===== config.mk =====
export PLATFORM = asap7
export DESIGN_NAME = sdram_arbiter
export DESIGN_NICKNAME = d
export VERILOG_FILES = /design/src/rtl/sdram_arbiter.sv
export SDC_FILE = /design/constraint.sdc
export NUM_CORES = 1
export LEC_CHECK = 0
export ABC_AREA = 1
export BUFFER_PORTS_ARGS = -buffer_cell BUFx3_ASAP7_75t_R
export CAP_MARGIN = 30
export CORE_MARGIN = 1.5
export CORE_UTILIZATION = 53
export CORNER = TC
export DETAILED_ROUTE_END_ITERATION = 12
export GPL_TIMING_DRIVEN = 1
export PLACE_DENSITY_LB_ADDON = 0.15
export SYNTH_ARGS = -nofsm -noshare
export SYNTH_HDL_FRONTEND = slang
export SYNTH_SLANG_ARGS = --single-unit
export TNS_END_PERCENT = 5

===== constraint.sdc =====
# times in ps, capacitances in fF
create_clock -name clk -period 555 [get_ports clk]
set_clock_uncertainty 20 [all_clocks]
set_input_delay 111 -clock clk [delete_from_list [all_inputs] [get_ports clk]]
set_output_delay 111 -clock clk [all_outputs]
set_load 3 [all_outputs]

===== src/rtl/sdram_arbiter.sv =====
// ---------------------------------------------------------------------------
// sdram_arbiter
//
// Two-client round-robin arbiter in front of the sdram_controller host port.
// Each client issues single-word reads or writes with a req/done handshake.
// The arbiter serialises them onto the controller's rd_enable/wr_enable/busy
// interface, holds the enable until busy is seen, and returns read data to
// the client that issued the read.
//
// Ports
//   clk, rst        system clock (rising edge) and async active-high reset
//   cN_req          client N request, held high until cN_done
//   cN_we           client N direction: 1 = write, 0 = read
//   cN_addr         client N word address
//   cN_wdata        client N write data
//   cN_done         one-cycle completion pulse for client N
//   cN_rdata        client N read data, valid with cN_done
//   sd_addr         controller address (wr_addr)
//   sd_wdata        controller write data
//   sd_rdata        controller read data
//   sd_busy         controller busy
//   sd_wr_enable    controller write enable
//   sd_rd_enable    controller read enable
//   err             sticky issue-timeout flag, cleared only by rst
// ---------------------------------------------------------------------------
module sdram_arbiter #(
    parameter int ADDR_WIDTH    = 24,
    parameter int DATA_WIDTH    = 16,
    parameter int ISSUE_TIMEOUT = 64
) (
    input  logic                  clk,
    input  logic                  rst,
    input  logic                  c0_req,
    input  logic                  c0_we,
    input  logic [ADDR_WIDTH-1:0] c0_addr,
    input  logic [DATA_WIDTH-1:0] c0_wdata,
    output logic                  c0_done,
    output logic [DATA_WIDTH-1:0] c0_rdata,
    input  logic                  c1_req,
    input  logic                  c1_we,
    input  logic [ADDR_WIDTH-1:0] c1_addr,
    input  logic [DATA_WIDTH-1:0] c1_wdata,
    output logic                  c1_done,
    output logic [DATA_WIDTH-1:0] c1_rdata,
    output logic [ADDR_WIDTH-1:0] sd_addr,
    output logic [DATA_WIDTH-1:0] sd_wdata,
    input  logic [DATA_WIDTH-1:0] sd_rdata,
    input  logic                  sd_busy,
    output logic                  sd_wr_enable,
    output logic                  sd_rd_enable,
    output logic                  err
);

    typedef enum logic [1:0] {
        IDLE,
        ISSUE,
        WAIT_DONE,
        RESP
    } state_t;

    localparam logic [7:0] TIMEOUT_COUNT = 8'(ISSUE_TIMEOUT);

    state_t                  state_reg,      state_next;
    logic                    last_grant_reg, last_grant_next;
    logic                    id_reg,         id_next;
    logic                    we_reg,         we_next;
    logic [7:0]              count_reg,      count_next;
    logic [ADDR_WIDTH-1:0]   addr_reg,       addr_next;
    logic [DATA_WIDTH-1:0]   wdata_reg,      wdata_next;
    logic                    wr_en_reg,      wr_en_next;
    logic                    rd_en_reg,      rd_en_next;
    logic                    done0_reg,      done0_next;
    logic                    done1_reg,      done1_next;
    logic [DATA_WIDTH-1:0]   rdata0_reg,     rdata0_next;
    logic [DATA_WIDTH-1:0]   rdata1_reg,     rdata1_next;
    logic                    err_reg,        err_next;

    // Combinational helpers
    logic                    grant;
    logic                    grant_we;
    logic                    complete;
    logic [DATA_WIDTH-1:0]   complete_data;

    always_comb begin
        state_next      = state_reg;
        last_grant_next = last_grant_reg;
        id_next         = id_reg;
        we_next         = we_reg;
        count_next      = count_reg;
        addr_next       = addr_reg;
        wdata_next      = wdata_reg;
        wr_en_next      = wr_en_reg;
        rd_en_next      = rd_en_reg;
        done0_next      = 1'b0;
        done1_next      = 1'b0;
        rdata0_next     = rdata0_reg;
        rdata1_next     = rdata1_reg;
        err_next        = err_reg;
        grant           = 1'b0;
        grant_we        = 1'b0;
        complete        = 1'b0;
        complete_data   = '0;

        case (state_reg)
            IDLE: begin
                // A busy controller (refresh/init) blocks any new grant.
                if (!sd_busy && (c0_req || c1_req)) begin
                    // On a tie the client that did not win last time goes.
                    if (c0_req && c1_req) begin
                        grant = ~last_grant_reg;
                    end else begin
                        grant = c1_req;
                    end
                    grant_we   = grant ? c1_we : c0_we;
                    id_next    = grant;
                    we_next    = grant_we;
                    addr_next  = grant ? c1_addr  : c0_addr;
                    wdata_next = grant ? c1_wdata : c0_wdata;
                    wr_en_next = grant_we;
                    rd_en_next = ~grant_we;
                    count_next = 8'd1;
                    state_next = ISSUE;
                end
            end

            ISSUE: begin
                if (sd_busy) begin
                    wr_en_next = 1'b0;
                    rd_en_next = 1'b0;
                    state_next = WAIT_DONE;
                end else if (count_reg == TIMEOUT_COUNT) begin
                    // Controller never acknowledged: give up and report.
                    wr_en_next = 1'b0;
                    rd_en_next = 1'b0;
                    err_next   = 1'b1;
                    complete   = 1'b1;
                end else begin
                    count_next = count_reg + 8'd1;
                end
            end

            WAIT_DONE: begin
                if (!sd_busy) begin
                    complete      = 1'b1;
                    complete_data = we_reg ? '0 : sd_rdata;
                end
            end

            RESP: begin
                last_grant_next = id_reg;
                state_next      = IDLE;
            end

            default: begin
                state_next = IDLE;
            end
        endcase

        // Only the granted client's done/rdata change; the other holds.
        if (complete) begin
            state_next = RESP;
            if (id_reg) begin
                done1_next  = 1'b1;
                rdata1_next = complete_data;
            end else begin
                done0_next  = 1'b1;
                rdata0_next = complete_data;
            end
        end
    end

    always_ff @(posedge clk or posedge rst) begin
        if (rst) begin
            state_reg      <= IDLE;
            last_grant_reg <= 1'b1;
            id_reg         <= 1'b0;
            we_reg         <= 1'b0;
            count_reg      <= 8'd0;
            addr_reg       <= '0;
            wdata_reg      <= '0;
            wr_en_reg      <= 1'b0;
            rd_en_reg      <= 1'b0;
            done0_reg      <= 1'b0;
            done1_reg      <= 1'b0;
            rdata0_reg     <= '0;
            rdata1_reg     <= '0;
            err_reg        <= 1'b0;
        end else begin
            state_reg      <= state_next;
            last_grant_reg <= last_grant_next;
            id_reg         <= id_next;
            we_reg         <= we_next;
            count_reg      <= count_next;
            addr_reg       <= addr_next;
            wdata_reg      <= wdata_next;
            wr_en_reg      <= wr_en_next;
            rd_en_reg      <= rd_en_next;
            done0_reg      <= done0_next;
            done1_reg      <= done1_next;
            rdata0_reg     <= rdata0_next;
            rdata1_reg     <= rdata1_next;
            err_reg        <= err_next;
        end
    end

    assign sd_addr      = addr_reg;
    assign sd_wdata     = wdata_reg;
    assign sd_wr_enable = wr_en_reg;
    assign sd_rd_enable = rd_en_reg;
    assign c0_done      = done0_reg;
    assign c1_done      = done1_reg;
    assign c0_rdata     = rdata0_reg;
    assign c1_rdata     = rdata1_reg;
    assign err          = err_reg;

endmodule

==> flow_metrics.py <==
metrics = {
    "yosys": {
        "synthAdderAreaFrac": 0,
        "yosysWarnings": 1,
        "synth_comb_area_leader": "compound AO/OA/AOI/OAI gates",
        "synthDistinctLibCells": 25,
        "synth-xor-area-share": 0.00450,
        "yosys.area_share.simple": 0.166,
        "synth_compound_area_frac": 0.232,
        "ys_ff_latch": 90,
        "seq_area_frac_synth": 0.479,
        "synth_area_um2": 71.3,
        "syn_inst": 506,
        "avgSynthCellArea_um2": 0.141,
    },
    "clock_network": {
        "numCtsBuffers": 9,
        "cts.clk_slew.worst_paths_ps": 26,
        "clockRootBuffer": "BUFx4",
        "cts_setup_buffers": 0,
        "htreeDepth": 3,
        "cts_tree": "done",
        "cts_buffer_depth": 2,
        "insertion_delay_ps": 65,
        "clock-sinks": 90,
        "post_cts_resized": 0,
        "ctsHoldBuffers": 0,
    },
    "hold_path": {
        "min-delay-start": "err",
        "min_to": "err",
        "min_path_cells": 1,
        "hp-class": "reg -> reg",
    },
    "sta": {
        "tightest_slew_ps": 220,
        "fmax_mhz": 2970,
        "relSlewSlack": 0.311,
        "drv_slew": 0,
        "finalCriticalPeriod_ps": 337,
        "report.final.hold_viol_count": 0,
        "finalCritPeriodShare": 0.607,
        "setup_viol": 0,
        "setup-tns-final_ps": 0,
        "rsz0062_at_grt": "no",
    },
    "floorplan": {
        "rows": 42,
        "fp.dieH_um": 14.6,
        "initial_core_util": 0.544,
        "die_area_um2": 213,
        "die_x_um": 14.6,
        "pin_count": 180,
        "core_area_um2": 131,
    },
    "layout": {
        "antennaDiodeCount": 0,
        "area_growth_pct": 29.1,
        "final_cell_mix": "BUFx3 (183), INVx1 (106), DFFASRHQNx1 (90), TIEHIx1 (90), AO21x1 (50)",
        "finalNonFillerCells": 847,
        "layout_commonest_cell": "BUFx3",
        "drive_gt1_frac": 0.401,
        "largest_register_ffs": 24,
        "nets": 861,
    },
    "detailed_routing": {
        "postRouteAntennaNets": 0,
        "drc": 0,
        "wl_per_cell_um": 1.93,
        "dr.pass1.iters": 3,
        "viasPerCell": 6.33,
        "first_iter_violations": 155,
        "vias": 5358,
        "wl_mm": 1.63,
    },
    "placement": {
        "gp_congestion": 0.542,
        "hpwlAfterDp_mm": 1.25,
        "dp_cells": 831,
        "io_buffer_count": 179,
    },
    "critical_path": {
        "path_class": "reg -> reg",
        "r2r_cells": 3,
        "crit_fanout": 19,
        "r2r_end": "c1_rdata[1]",
        "worst_setup_path_end_kind": "flip-flop",
        "r2r-start": "id_reg",
        "ff2ff_setup_slack_ps": 218,
        "start_kind": "flip-flop",
        "arrival_ps": 363,
        "crit_required_ps": 581,
    },
    "global_routing": {
        "grt_max_degree": 62,
        "track_usage": 0.0943,
        "grt_pass1_vias": 5250,
        "grt_pass1_wl_mm": 2.56,
        "overflow": 0,
    },
    "pwr": {
        "vdd_drop_max_uv": 3430,
        "leakagePower_nw": 66.8,
        "total_power_mw": 0.945,
        "power_density_mw_per_mm2": 10300,
    },
    "run": {
        "cap_viol_max_count": 0,
    },
    "outcome": {
        "status": "complete, no violations",
    },
}
==> how the worst max path moves through the flow <==
stage | start | to | slack [ps] | depth (start not counted)
3_5_place_dp | sd_busy | we_reg | 192 | 8
5_1_grt | id_reg | c1_rdata[1] | 207 | 3
6_report | id_reg | c1_rdata[1] | 218 | 3
2_1_floorplan | rst | last_grant_reg | 80 | 1
4_1_cts | id_reg | c1_rdata[1] | 225 | 3
3_3_place_gp | sd_busy | we_reg | 193 | 8
==> cells in the mapped netlist <==
cell type / number / area, um^2
NAND2x2: 4 / 0.583
OR3x1: 3 / 0.262
NOR2x2: 2 / 0.292
OA22x2: 40 / 5.83
AND3x1: 2 / 0.175
INVx1: 107 / 4.68
INVx2: 4 / 0.233
DFFASRHQNx1: 90 / 34.1
BUFx12f: 4 / 1.05
NOR3x1: 1 / 0.160
AO21x1: 50 / 4.37
AND2x4: 2 / 0.292
OR4x1: 32 / 3.27
BUFx2: 25 / 1.82
OAI21x1: 44 / 5.13
AOI21x1: 7 / 0.816
OA21x2: 4 / 0.408
TIEHIx1: 1 / 0.0437
NOR2x1: 18 / 1.57
INVx3: 2 / 0.146
NAND3x1: 1 / 0.160
XOR2x2: 2 / 0.321
BUFx6f: 3 / 0.437
NAND2x1: 13 / 1.14
AND2x2: 45 / 3.94
==> worst max-delay path: stages (launching register included) <==
cell	delay (ps)
DFFASRHQNx1	117
INVx1	94
AND2x4	61
OAI21x1	19
==> stage by stage <==
step	hold slack [ps]	setup WS, ps	instance area [um^2]	util
6_report	34.9	218	92.0	0.702
5_1_grt	36.4	207	92.0	0.702
4_1_cts	35.5	225	92.0	0.702
3_5_place_dp	35.9	192	90.5	0.690
3_3_place_gp	35.9	193	90.5	0.690
2_1_floorplan	33.8	80.5	75.1	-
==> layer usage <==
layer / routed length [um] / global-route usage / share of wire
M4: 243 / 0.0622 / 0.15
M7: 0 / 0 / 0
M2: 543 / 0.184 / 0.33
M6: 0 / 0 / 0
M3: 720 / 0.173 / 0.44
M5: 124 / 0.0500 / 0.076
==> final cells by class <==
class                           count  area (um^2)
Clock buffer                       14         1.39
Clock inverter                      2        0.146
Fill cell                         704         39.0
Inverter                          113         5.09
Multi-Input combinational cell    270         28.7
Sequential cell                    90         34.1
Tap cell                           84         2.45
Tie cell                           90         3.94
Timing Repair Buffer              184         16.2
==> power breakdown <==
part | leakage, nW | switching, mW | internal (mW) | total, mW
clock | 1.74 | 0.0623 | 0.0437 | 0.106
sequential | 15.6 | 0.0525 | 0.299 | 0.352
combinational | 49.4 | 0.262 | 0.225 | 0.487
total | 66.8 | 0.377 | 0.568 | 0.945
==> logic make-up after synthesis <==
group                     Yosys count
other                               1
AOI/OAI and AO/OA                 145
buffers and inverters             145
DFF                                90
xor gates and xnor gates            2
and+or+nand+nor                   123
Note: power is estimated with default switching activity, not from simulation.
